**src/rtl/mcycle_arith_unit.sv**
```systemverilog
// Multi-cycle integer multiply/divide unit: one bit per clock, shift-add multiply and
// restoring divide on operand magnitudes, with sign correction applied in a final cycle.
module mcycle_arith_unit #(
  parameter int unsigned WIDTH = 32
) (
  input  logic             CLK,
  input  logic             RESET,
  input  logic             Start,
  input  logic [1:0]       MCycleOp,
  input  logic [WIDTH-1:0] Operand1,
  input  logic [WIDTH-1:0] Operand2,
  output logic [WIDTH-1:0] Result1,
  output logic [WIDTH-1:0] Result2,
  output logic [1:0]       Flags,
  output logic             DivByZero,
  output logic             Busy,
  output logic             Done
);

  localparam int unsigned CntW = $clog2(WIDTH) + 1;

  typedef enum logic [1:0] {StIdle, StRun, StFin, StDone} state_e;

  state_e               state_q;
  logic [CntW-1:0]      cnt_q;
  logic [2*WIDTH-1:0]   acc_q;
  logic [WIDTH-1:0]     mag_q;
  logic [WIDTH-1:0]     op1_q;
  logic                 is_div_q, neg_q, rem_neg_q, dbz_q;
  logic [WIDTH-1:0]     result1_q, result2_q;
  logic [1:0]           flags_q;
  logic                 div_by_zero_q, busy_q, done_q;

  // Operand capture
  logic                 sgn1, sgn2;
  logic [WIDTH-1:0]     mag1, mag2;

  // Iteration datapath
  logic [WIDTH:0]       add_sum;
  logic [WIDTH:0]       shifted;
  logic [WIDTH+1:0]     diff;
  logic [2*WIDTH-1:0]   mul_d, div_d;
  logic                 unused_diff_msb;

  // Final sign correction
  logic [2*WIDTH-1:0]   fin_prod;
  logic [WIDTH-1:0]     fin_quo, fin_rem, fin_r1, fin_r2;
  logic [1:0]           fin_flags;
  logic                 fin_dbz;

  always_comb begin
    sgn1 = MCycleOp[0] & Operand1[WIDTH-1];
    sgn2 = MCycleOp[0] & Operand2[WIDTH-1];
    mag1 = sgn1 ? ('0 - Operand1) : Operand1;
    mag2 = sgn2 ? ('0 - Operand2) : Operand2;
  end

  always_comb begin
    // Multiply: acc = {partial high, remaining multiplier bits}
    add_sum = {1'b0, acc_q[2*WIDTH-1:WIDTH]} + {1'b0, mag_q};
    mul_d   = acc_q[0] ? {add_sum, acc_q[WIDTH-1:1]} : {1'b0, acc_q[2*WIDTH-1:1]};
    // Divide: acc = {partial remainder, dividend/quotient}; borrow restores
    shifted = {acc_q[2*WIDTH-1:WIDTH], acc_q[WIDTH-1]};
    diff    = {1'b0, shifted} - {2'b00, mag_q};
    if (diff[WIDTH+1]) begin
      div_d = {shifted[WIDTH-1:0], acc_q[WIDTH-2:0], 1'b0};
    end else begin
      div_d = {diff[WIDTH-1:0], acc_q[WIDTH-2:0], 1'b1};
    end
  end

  // A non-borrowing difference is below the divisor, so its top bit is always zero.
  assign unused_diff_msb = diff[WIDTH];

  always_comb begin
    fin_prod = neg_q ? ('0 - acc_q) : acc_q;
    fin_quo  = neg_q ? ('0 - acc_q[WIDTH-1:0]) : acc_q[WIDTH-1:0];
    fin_rem  = rem_neg_q ? ('0 - acc_q[2*WIDTH-1:WIDTH]) : acc_q[2*WIDTH-1:WIDTH];
    fin_dbz  = 1'b0;
    if (!is_div_q) begin
      fin_r1    = fin_prod[WIDTH-1:0];
      fin_r2    = fin_prod[2*WIDTH-1:WIDTH];
      fin_flags = {fin_r2[WIDTH-1], (fin_prod == '0)};
    end else begin
      if (dbz_q) begin
        fin_r1  = '1;
        fin_r2  = op1_q;
        fin_dbz = 1'b1;
      end else begin
        fin_r1  = fin_quo;
        fin_r2  = fin_rem;
      end
      fin_flags = {fin_r1[WIDTH-1], (fin_r1 == '0)};
    end
  end

  always_ff @(posedge CLK) begin
    if (RESET) begin
      state_q       <= StIdle;
      cnt_q         <= '0;
      acc_q         <= '0;
      mag_q         <= '0;
      op1_q         <= '0;
      is_div_q      <= 1'b0;
      neg_q         <= 1'b0;
      rem_neg_q     <= 1'b0;
      dbz_q         <= 1'b0;
      result1_q     <= '0;
      result2_q     <= '0;
      flags_q       <= '0;
      div_by_zero_q <= 1'b0;
      busy_q        <= 1'b0;
      done_q        <= 1'b0;
    end else begin
      case (state_q)
        StIdle, StDone: begin
          done_q <= 1'b0;
          if (Start) begin
            state_q   <= StRun;
            cnt_q     <= '0;
            busy_q    <= 1'b1;
            is_div_q  <= MCycleOp[1];
            op1_q     <= Operand1;
            rem_neg_q <= MCycleOp[1] & sgn1;
            neg_q     <= sgn1 ^ sgn2;
            dbz_q     <= MCycleOp[1] & (Operand2 == '0);
            if (MCycleOp[1]) begin
              acc_q <= {{WIDTH{1'b0}}, mag1};
              mag_q <= mag2;
            end else begin
              acc_q <= {{WIDTH{1'b0}}, mag2};
              mag_q <= mag1;
            end
          end else begin
            state_q <= StIdle;
            busy_q  <= 1'b0;
          end
        end
        StRun: begin
          acc_q <= is_div_q ? div_d : mul_d;
          cnt_q <= cnt_q + CntW'(1);
          if (cnt_q == CntW'(WIDTH - 1)) begin
            state_q <= StFin;
          end
        end
        StFin: begin
          result1_q     <= fin_r1;
          result2_q     <= fin_r2;
          flags_q       <= fin_flags;
          div_by_zero_q <= fin_dbz;
          busy_q        <= 1'b0;
          done_q        <= 1'b1;
          state_q       <= StDone;
        end
        default: begin
          state_q <= StIdle;
          busy_q  <= 1'b0;
          done_q  <= 1'b0;
        end
      endcase
    end
  end

  assign Result1   = result1_q;
  assign Result2   = result2_q;
  assign Flags     = flags_q;
  assign DivByZero = div_by_zero_q;
  assign Busy      = busy_q;
  assign Done      = done_q;

endmodule
```
**config.mk**
```make
export PLATFORM = ihp-sg13g2
export DESIGN_NAME = mcycle_arith_unit
export DESIGN_NICKNAME = d
export VERILOG_FILES = /design/src/rtl/mcycle_arith_unit.sv
export SDC_FILE = /design/constraint.sdc
export NUM_CORES = 1
export LEC_CHECK = 0
export BUFFER_PORTS_ARGS = -buffer_cell sg13g2_buf_2
export CAP_MARGIN = 20
export CORE_MARGIN = 24
export CORE_UTILIZATION = 40
export CTS_BUF_LIST = sg13g2_buf_2
export DETAILED_ROUTE_END_ITERATION = 6
export PLACE_DENSITY = 0.55
export SYNTH_ARGS = -nofsm -noshare
export SYNTH_HDL_FRONTEND = slang
export SYNTH_SLANG_ARGS = --single-unit
```
**constraint.sdc**
```tcl
create_clock -name CLK -period 4.9 [get_ports CLK]
set_input_delay 0.245 -clock CLK [delete_from_list [all_inputs] [get_ports CLK]]
set_output_delay 0.245 -clock CLK [all_outputs]
set_load 0.005 [all_outputs]
```
Word level (Yosys, flattened, before mapping):

Cells that the tools add are included.

* mux-type cells: 28
* magnitude comparators: 0
* multipliers: 0
* div/mod/pow operators: 0
* shifts and indexed selects: 0
* bitwise gates (word level): 5
* equality and inequality tests: 6
* reductions and logical operators: 9
* add/subtract/negate cells: 8

Operators with widths (count)
* $mux 32: 11
* $mux 64: 5
* $pmux 64 s2: 1
* $sub 1x32->32 const A: 4
* $logic_not 32->1: 2
* $logic_not 64->1: 1
* $sub 1x64->64 const A: 1
* $sub 33x32->34: 1
* $add 32x32->33: 1
* $pmux 6 s2: 1
* $add 6x1->6 const B: 1
* $eq 6x5->1 const B: 1
* $mux 6: 1
* $pmux 2 s3: 1
* $and 1x1->1: 4
* $eq 2x2->1 const B: 2
* $mux 1: 4
* $mux 2: 2
* $ne 2x2->1 const B: 2
* $pmux 1 s2: 2
* $reduce_and 2->1: 2
* $reduce_bool 2->1: 2
* $eq 2x1->1 const B: 1
* $logic_not 2->1: 1
* 2 further kinds: 2

* register bits: 209
* bits of input ports: 69
* output and inout bits: 69
* memory bits (read-only): 0
* memory bits (writable): 0
* memories: 0
* bits in latches: 0

Depth between registers and ports, before layout:

Gate-level depths: netlist (run 1).

* depth after elaboration: 6
* mapped depth: 21
* depth with buffers taken out: 14

Worst setup path before layout (run 1):

Ideal clock, no wire load.

* path type: register -> register
* start point: reg acc_q[1]
* end point: reg flags_q[0] (netlist: Flags[0])
* library setup time: 0.122 ns
* data required time: 4.778 ns
* path slack: 2.187 ns
* period minus slack after synthesis: 2.713 ns
* data arrival time: 2.592 ns
* stages on the path, launching flop included: 20
* path through: dfrbpq_1 buf_16 nor4_2 nand4_1 nor4_2 nand4_1 buf_4 or4_1 buf_4 or3_2 buf_8 nor3_2 nor2b_2 buf_8 a21o_2 xnor2_1 nand4_1 nor4_2 nand4_1 a21oi_2

* word-level cells in the longest chain between the ends: 6
* elaborated cells on any way between the ends: 9
* classes of those cells: 2 x add/sub; 5 x mux; 2 x reduce/logical

Ends and longest elaborated chain
* start: declaration: RTL line 26 `logic [2*WIDTH-1:0] acc_q;`
* start signal: assignment: RTL line 128 `acc_q <= {{WIDTH{1'b0}}, mag1};`
* start signal: assignment: RTL line 131 `acc_q <= {{WIDTH{1'b0}}, mag2};`
* start signal: assignment: RTL line 140 `acc_q <= is_div_q ? div_d : mul_d;`
* $sub 1x32->32: RTL line 77 `fin_quo = neg_q ? ('0 - acc_q[WIDTH-1:0]) : acc_q[WIDTH-1:0];`
* $mux 32: RTL line 77
* $mux 32: RTL line 85 `if (dbz_q) begin`
* $mux 32: RTL line 80 `if (!is_div_q) begin`
* $logic_not 32->1: RTL line 93 `fin_flags = {fin_r1[WIDTH-1], (fin_r1 == '0)};`
* $mux 2 (*): RTL line 80
* end signal: assignment: RTL line 149 `flags_q <= fin_flags;`
* end: declaration: RTL line 31 `logic [1:0] flags_q;`

Mark *: on every way between the ends. The rest lies on a longest branch, timed or not. The select of a mux whose other input is x is not followed.
A chain may end at the register's enable or synchronous reset.

Worst setup path in the final report (run 1):

Ends and elaborated chain as after synthesis.

==> flow_summary.ini, run 1 <==
[route]
viasPerCell = 6.26
ant_nets = 0
wl_per_cell_um = 31.7
drc_errors = 0
drtIter0Drc = 1413
dr.pass1.iters = 5
detailroute.via_count = 19300
wirelength_um = 97800

[cells_and_area]
fill_cells = 5433
drive_gt1_frac = 0.0780
num_antenna_cells = 0
final_nets = 3120
finalInstanceArea_mm2 = 0.0367
finalNonFillerCells = 3089
final_cell_mix = 449 x nand2_1, 323 x o21ai_1, 281 x a21oi_1
area_delta_synth_final_pct = 8.56
layout_commonest_cell = nand2_1

[placement]
hpwl_um = 81100
postPlaceCellArea_mm2 = 0.0353
dp_cells = 2947
gp_congestion = 0.583
io_buffers = 137

[timing]
fin_crit_ns = 3.49
tightest_slew_ns = 0.615
clock.fmax_mhz = 286
setup_viol = 0
finalSetupTns_ns = 0
post-route-period-util = 0.713
hold_viol_final = 0
whs_ns = 0.0866
skew_ns = 0.0970
drv_fanout = 0
relSlewSlack = 0.755
rsz0062_at_grt = no
slew_viol_final = 0

[clock_network]
hold_buffers = 35
htreeDepth = 3
cts_root_buffer = buf_2
cts_resized = 0
clk_latency_ns = 0.57
clkTransAtPathRegs_ns = 0.06
clock_path_buffers = 3
cts_tree = built
cts_sinks = 209
cts-buffers-inserted = 65
postCtsSetupRepairBufs = 0

[synthesis]
syn-instance-count = 2681
netlist_area_mm2 = 0.0338
avgSynthCellArea_um2 = 12.6
synth-seq-area-share = 0.303
synth_area_leaders = dfrbpq_1 30%, nand2_1 9.6%, o21ai_1 8.7%
yosys.area.top_type = dfrbpq_1
synth_top_area_frac = 0.303
synth_flop_cell = dfrbpq_1
synth-seq-cells = 209
yosys_warnings = 1
synthDistinctLibCells = 43

[worst_setup_path]
path_delay_family = simple AND/OR/NAND/NOR gates
cp_data_required_time_ns = 5.34
worst-path-buf-inv = 3
path_cells = nor4_2, nand4_1, nor4_2, nand4_1, or4_1, or3_2, nor3_2, nand2b_2, buf_1, buf_1, buf_1, o21ai_1, o21ai_1, nor4_1, nand4_1, a21oi_2
crit_fanout = 8
end_kind = flop
crit_arrival_ns = 3.93
crit_slowest_cell = nand4_1
cp-start-kind = flop
crit_type = flop to flop
crit_path_max_incr_delay_ns = 0.34

[power_and_ir_drop]
vdd_drop_max_mv = 2.05
p_leak_nw = 3010
finalPower_mw = 4.09
powerDensity_mw_per_mm2 = 111

[global_route]
grt_max_degree = 9
first_global_vias = 19000
grt_pass1_wl_um = 143000
antenna_found_initial = 1
gr-usage-all-layers = 0.108
grt_overflow_total = 0

[die]
core_mm2 = 0.0836
die-area_mm2 = 0.115
nWellTaps = 0
die_h_um = 339
die_w_um = 339
start_util = 0.405
rows = 76
io_pins = 138

[worst_hold_path]
hold_class = input port to flop

[outcome]
status = complete, no violations

[run]
cap_violations = 0
## synth_stat cells (8+ instances only)
| master | n |
|---|---|
| a21o_1 | 26 |
| a21oi_1 | 281 |
| a221oi_1 | 33 |
| a22oi_1 | 41 |
| and2_1 | 30 |
| and3_1 | 13 |
| buf_1 | 273 |
| buf_2 | 15 |
| buf_4 | 12 |
| buf_8 | 25 |
| dfrbpq_1 | 209 |
| inv_1 | 80 |
| mux2_1 | 41 |
| nand2_1 | 449 |
| nand2b_1 | 50 |
| nand3_1 | 64 |
| nand3b_1 | 8 |
| nand4_1 | 19 |
| nor2_1 | 236 |
| nor2b_1 | 28 |
| nor3_1 | 61 |
| nor4_1 | 23 |
| nor4_2 | 9 |
| o21ai_1 | 323 |
| or2_1 | 20 |
| or3_1 | 11 |
| or4_1 | 8 |
| xnor2_1 | 192 |
| xor2_1 | 70 |
## kinds of logic after synthesis
group / after synthesis / share of synthesized area
multiplexers: 45 / 0.0243
other: 1 / 0.000214
AO/OA/AOI/OAI: 706 / 0.200
flip-flops: 209 / 0.303
XOR/XNOR: 262 / 0.112
AND/OR/NAND/NOR: 1043 / 0.255
buffers and inverters: 415 / 0.106
## final timing paths
path / cells past startpoint / slack, ns / startpoint / endpoint
max: 16 / 1.41 / acc_q[1] / Flags[0]
min: 4 / 0.09 / Operand2[30] / dbz_q
max reg2reg: 16 / 1.41 / acc_q[1] / Flags[0]
min reg2reg: 2 / 0.30 / Flags[1] / Flags[1]
## registers in the layout, summed over array words and instances (netlist names)
signal	count
op1_q	32
cnt_q	6
dbz_q	1
Done	1
Result1	32
acc_q	64
Result2	32
Flags	2
state_q	2
rem_neg_q	1
neg_q	1
is_div_q	1
DivByZero	1
mag_q	32
Busy	1
## metal layers
metal	global-route usage	part of all wire	vias up	routed length [um]
Metal1	-	-	9620	-
Metal2	0.257	0.48	9041	47200
Metal3	0.177	0.46	659	44500
Metal4	0.00688	0.060	10	5850
Metal5	0.000589	0.0022	-	219
## tightest hold or removal path: cells and delay by family
family          cells  cell delay (ns)
compound gates      1             0.06
buf+inv             1             0.08
simple gates        2             0.16
## cell type report
cell class	instances	area, um2	area share
Tie cell	209	1520	0.0413
Multi-Input combinational cell	2056	20000	0.545
Inverter	85	479	0.0130
Sequential cell	209	10200	0.279
Clock buffer	65	590	0.0160
Clock inverter	40	238	0.00647
Timing Repair Buffer	425	3670	0.0998
## where the power goes
part	switching [mW]	internal [mW]
Sequential	0.0649	2.38
Combinational	0.542	0.318
Clock	0.503	0.287
Total	1.11	2.98
## metrics by stage
stage	worst slack, ns	util
2_1_floorplan	2.19	-
3_3_place_gp	1.61	0.423
3_5_place_dp	1.41	0.423
4_1_cts	1.41	0.439
5_1_grt	1.01	0.440
6_report	1.41	0.440
Note: power is estimated with default switching activity, not from simulation.
==> inputs of run 2 (changes only) <==
Settings changed: PLACE_DENSITY 0.55 to 0.57.
Clock period 4.9 ns to 3.1 ns, I/O delays scaled along.
==> run 2 against run 1 <==
Net effect:
- utilization is 0.64 points higher
- largest power group unchanged
- first-iteration DRC count is 0.28% higher
- clock skew is 0.014 ns lower
- largest cell class unchanged
- combinational power is 62% higher
- critical endpoint is now dbz_q
- critical path type is now input port to flop
==> flow_summary.ini, run 2 (synthesized netlist as in run 1, its figures left out) <==
[power_and_ir_drop]
finalPower_mw = 6.50
power_switching_mw = 1.77
vdd_drop_max_mv = 7.42
p_leak_nw = 3000
power.share.combinational = 0.214
intPower_mw = 4.73
powerDensity_mw_per_mm2 = 174
swShare = 0.272
pwr-share-clk = 0.192
power_frac_seq = 0.594

[die]
core_mm2 = 0.0836
rows = 76
io_pins = 138
die_h_um = 339
die_w_um = 339
die-area_mm2 = 0.115
nWellTaps = 0
start_util = 0.405

[clock_network]
cts_sinks = 209
cts_tree = built
cts-buffers-inserted = 64
cts_root_buffer = buf_2
clkTransAtPathRegs_ns = 0.06
clk_latency_ns = 0.55
clock_path_buffers = 3
htreeDepth = 3

[cells_and_area]
num_antenna_cells = 0
final_nets = 3179
regMostFlops = acc_q
finalNonFillerCells = 3149
layout_commonest_cell = nand2_1
drive_gt1_frac = 0.0832
fill_cells = 5338
area_delta_synth_final_pct = 10.1
largest_register_ffs = 64
final_cell_mix = 448 x nand2_1, 323 x o21ai_1, 293 x buf_1

[global_route]
gr-usage-all-layers = 0.108
antenna_found_initial = 0
first_global_vias = 19300
grt_overflow_total = 0
grt_pass1_wl_um = 143000
grt_max_degree = 9

[worst_setup_path]
crit_arrival_ns = 3.34
end_kind = flop
worst-path-buf-inv = 5
cp-start-kind = input port
path_cells = dlygate4sd3_1, buf_2, inv_1, nand4_1, nor4_2, nand4_1, nor4_1, nand2b_1, or4_1, or3_1, nor3_1, dlygate4sd3_1, nand4_1, dlygate4sd3_1, a21oi_1
cp_data_required_time_ns = 3.47
crit_path_max_incr_delay_ns = 0.43
crit_fanout = 5
crit_slowest_cell = dlygate4sd3_1
path_delay_family = simple AND/OR/NAND/NOR gates
crit_type = input port to flop

[timing]
clock.fmax_mhz = 337
skew_ns = 0.0833
post-route-period-util = 0.957
setup_viol = 0
hold_viol_final = 0
tightest_slew_ns = 0.545
drv_fanout = 0
timing.final.ws_setup_ns = 0.132
relSlewSlack = 0.782
fin_crit_ns = 2.97
slew_viol_final = 0

[placement]
gp_congestion = 0.596
dp_cells = 2984
io_buffers = 137
hpwl_um = 81600
preCtsSetupSlack_ns = -0.0442

[route]
viasPerCell = 6.22
ant_nets = 0
drtIter0Drc = 1417
wl_per_cell_um = 31.0
detailroute.via_count = 19600
wirelength_um = 97700
dr.pass1.iters = 4
drc_errors = 0

[run]
cap_violations = 0

[outcome]
status = complete, no violations

[worst_hold_path]
hold_class = input port to flop
==> run 2: changes by cell type in the layout (fill, tap and decap cells not counted), sizes merged <==
cell | before | now
dlygate4sd3 | 37 | 41
buf | 453 | 509
==> run 2: final timing paths <==
kind,slack [ns],from,endpoint,cells after the start
hold / removal,0.08,Operand2[3],mag_q[3],6
setup / recovery,0.13,Operand2[4],dbz_q,15
hold reg to reg,0.30,Result2[27],Result2[27],2
setup reg to reg,0.19,acc_q[3],Flags[0],17
==> run 2: per-stage QoR <==
step / setup TNS (ns) / area [um2] / hold WS, ns / utilization
after detailed placement: -0.0442 / 35600 / 0.289 / 0.426
final: 0 / 37300 / 0.0818 / 0.446
after floorplan: 0 / 35400 / 0.261 / -
after global routing: -0.00455 / 37300 / 0.0238 / 0.446
after global placement: 0 / 35600 / 0.288 / 0.426
after CTS: 0 / 37100 / 0.0299 / 0.444
==> run 2: final cells by class <==
| cell class | instances | area [um2] | share of cell area |
|---|---|---|---|
| flip-flops and latches | 209 | 10200 | 0.275 |
| multi-input cells | 2056 | 20000 | 0.537 |
| inverters | 85 | 479 | 0.0128 |
| clock buffers | 65 | 590 | 0.0158 |
| repair buffers | 485 | 4170 | 0.112 |
| clock inverters | 40 | 243 | 0.00652 |
| tie cells | 209 | 1520 | 0.0407 |
==> run 2: repair_timing <==
item	in CTS	in global routing
hold buffers	40	1
gates resized for setup	0	10
pin swaps	1	18
endpoints found under the hold margin	39	1
setup buffers	4	15
endpoints found under the setup margin	1	35
==> run 2: layer usage <==
metal	GRT usage	routed length, um	vias to the layer above
Metal5	0	106	-
Metal4	0.00724	6300	10
Metal3	0.175	43700	766
Metal2	0.259	47600	9075
Metal1	-	-	9739
==> run 2: worst register-to-register path, stage delays in order (launching register included) <==
cell      delay (ns)
dfrbpq_2        0.22
nor4_2          0.23
nand4_1         0.20
nor4_2          0.18
nand4_1         0.12
buf_2           0.11
or4_1           0.17
or3_2           0.21
nor3_2          0.17
nand2b_2        0.13
buf_2           0.11
buf_1           0.08
o21ai_1         0.16
mux2_2          0.16
nand3_1         0.11
nor4_2          0.16
nand4_1         0.18
a21oi_2         0.08
==> run 2: power by group through the flow <==
| stage | sequential (mW) | combinational (mW) | clock [mW] |
|---|---|---|---|
| floorplan | 3.83 | 1.07 | 0 |
| global placement | 3.92 | 1.31 | 0 |
| detailed placement | 3.92 | 1.32 | 0 |
| CTS | 3.86 | 1.36 | 1.24 |
| global route | 3.87 | 1.53 | 1.38 |
| finish | 3.86 | 1.39 | 1.25 |
==> inputs of run 3 (changes only) <==
Settings changed: BUFFER_PORTS_ARGS -buffer_cell sg13g2_buf_2 to unset, DONT_BUFFER_PORTS set to 1, PLACE_DENSITY 0.57 to 0.55.
==> run 3 against run 2 <==
Net effect:
- the flow now finishes with violations (fanout limit)
- final area increased by 0.48%
- first-iteration DRC count increased by 7.9%
- register-to-register slack got worse by 0.04 ns
- critical path type is now flop to flop
- combinational power increased by 3%
- sequential share of layout area decreased by 0.14 points
- routed wire length increased by 6.6%
- count of clock-buffer cells in the layout increased by 16
- global-route usage increased by 0.47 points
==> flow_summary.ini, run 3 (synthesized netlist as in run 1, its figures left out) <==
[outcome]
status = complete, but fails checks
violations = fanout limit

[timing]
fin_crit_ns = 2.95
hold_viol_final = 0
post-route-period-util = 0.953
setup_viol = 0
timing.final.ws_setup_ns = 0.147
skew_ns = 0.0644
tightest_slew_ns = 0.680
drv_fanout = 1
clock.fmax_mhz = 339
relSlewSlack = 0.729
slew_viol_final = 0
finalSetupTns_ns = 0
whs_ns = 0.0152

[cells_and_area]
final_util = 0.448
area_delta_synth_final_pct = 10.7
finalNonFillerCells = 3115
layout_commonest_cell = nand2_1
regMostFlops = acc_q
largest_register_ffs = 64
fill_cells = 5432
multi_input_area_mm2 = 0.0200
drive_gt1_frac = 0.0439
final_cell_mix = 449 x nand2_1, 323 x o21ai_1, 304 x buf_1
final_nets = 3134
finalInstanceArea_mm2 = 0.0375
final-seq-area_mm2 = 0.0102

[die]
rows = 76
nWellTaps = 0
start_util = 0.405
die_w_um = 339
die_h_um = 339
core_mm2 = 0.0836
io_pins = 138
die-area_mm2 = 0.115

[clock_network]
cts_root_buffer = buf_2
clock_path_buffers = 3
clk_latency_ns = 0.57
clkTransAtPathRegs_ns = 0.06
cts_sinks = 209
cts_tree = built
cts-buffers-inserted = 75
htreeDepth = 4

[placement]
dp_cells = 2821
io_buffers = 0
gp_congestion = 0.569
preCtsSetupSlack_ns = 0.110
postPlaceCellArea_mm2 = 0.0342
hpwl_um = 80200

[worst_setup_path]
end_kind = flop
crit_slowest_cell = dlygate4sd3_1
crit_fanout = 8
cp_data_required_time_ns = 3.52
crit_type = flop to flop
path_cells = nor4_2, nand4_1, buf_2, nor4_2, nand4_1, buf_2, or4_1, or3_2, nor3_2, nor2b_2, a21o_2, xnor2_1, o21ai_1, nand2_1, a21oi_1, dlygate4sd3_1
crit_arrival_ns = 3.37
cp-start-kind = flop
crit_path_max_incr_delay_ns = 0.37

[route]
drtIter0Drc = 1529
wirelength_um = 104000
viasPerCell = 6.37
detailroute.via_count = 19800
drc_errors = 0
wl_per_cell_um = 33.4
dr.pass1.iters = 5
ant_nets = 0

[global_route]
grt_pass1_wl_um = 147000
first_global_vias = 18800
antenna_found_initial = 3
grt_overflow_total = 0
gr-usage-all-layers = 0.113
grt_max_degree = 109

[power_and_ir_drop]
p_leak_nw = 2980
powerDensity_mw_per_mm2 = 178
vdd_drop_max_mv = 9.83
finalPower_mw = 6.66

[run]
cap_violations = 0

[worst_hold_path]
hold_class = input port to flop
-- run 3: final timing paths --
path	start	to	slack [ns]	depth (start not counted)
min	RESET	Result2[25]	0.02	2
max reg2reg	acc_q[2]	Result2[21]	0.15	16
min reg2reg	cnt_q[3]	cnt_q[3]	0.32	1
max	acc_q[2]	Result2[21]	0.15	16
-- run 3: cell type report --
class	count	area share
tie cells	209	0.0405
repair buffers	429	0.112
diodes	20	0.00291
clock inverters	26	0.00412
clock buffers	81	0.0196
multi-input cells	2056	0.535
flip-flops and latches	209	0.273
inverters	85	0.0128
-- run 3: power breakdown --
part	internal, mW	switching [mW]	total, mW
combinational	0.554	0.879	1.43
clock	0.540	0.824	1.37
sequential	3.76	0.105	3.86
-- run 3: repair_timing --
item,CTS,global route
setup buffers,0,22
setup endpoints to repair,0,43
hold endpoints to repair,147,24
resized for setup,0,9
hold buffers,93,19
-- run 3: critical path, delay by kind of cell (launching register included) --
kind	cells	cell delay (ns)
flops	1	0.21
simple gates	9	1.56
buf+inv	3	0.60
xor+xnor	1	0.08
compound gates	3	0.38
-- run 3: layer usage --
layer,vias to the layer above,wire length (um),track usage
Metal5,-,270,0.000530
Metal4,26,7000,0.00644
Metal3,862,47000,0.185
Metal2,9296,49900,0.268
Metal1,9661,-,-
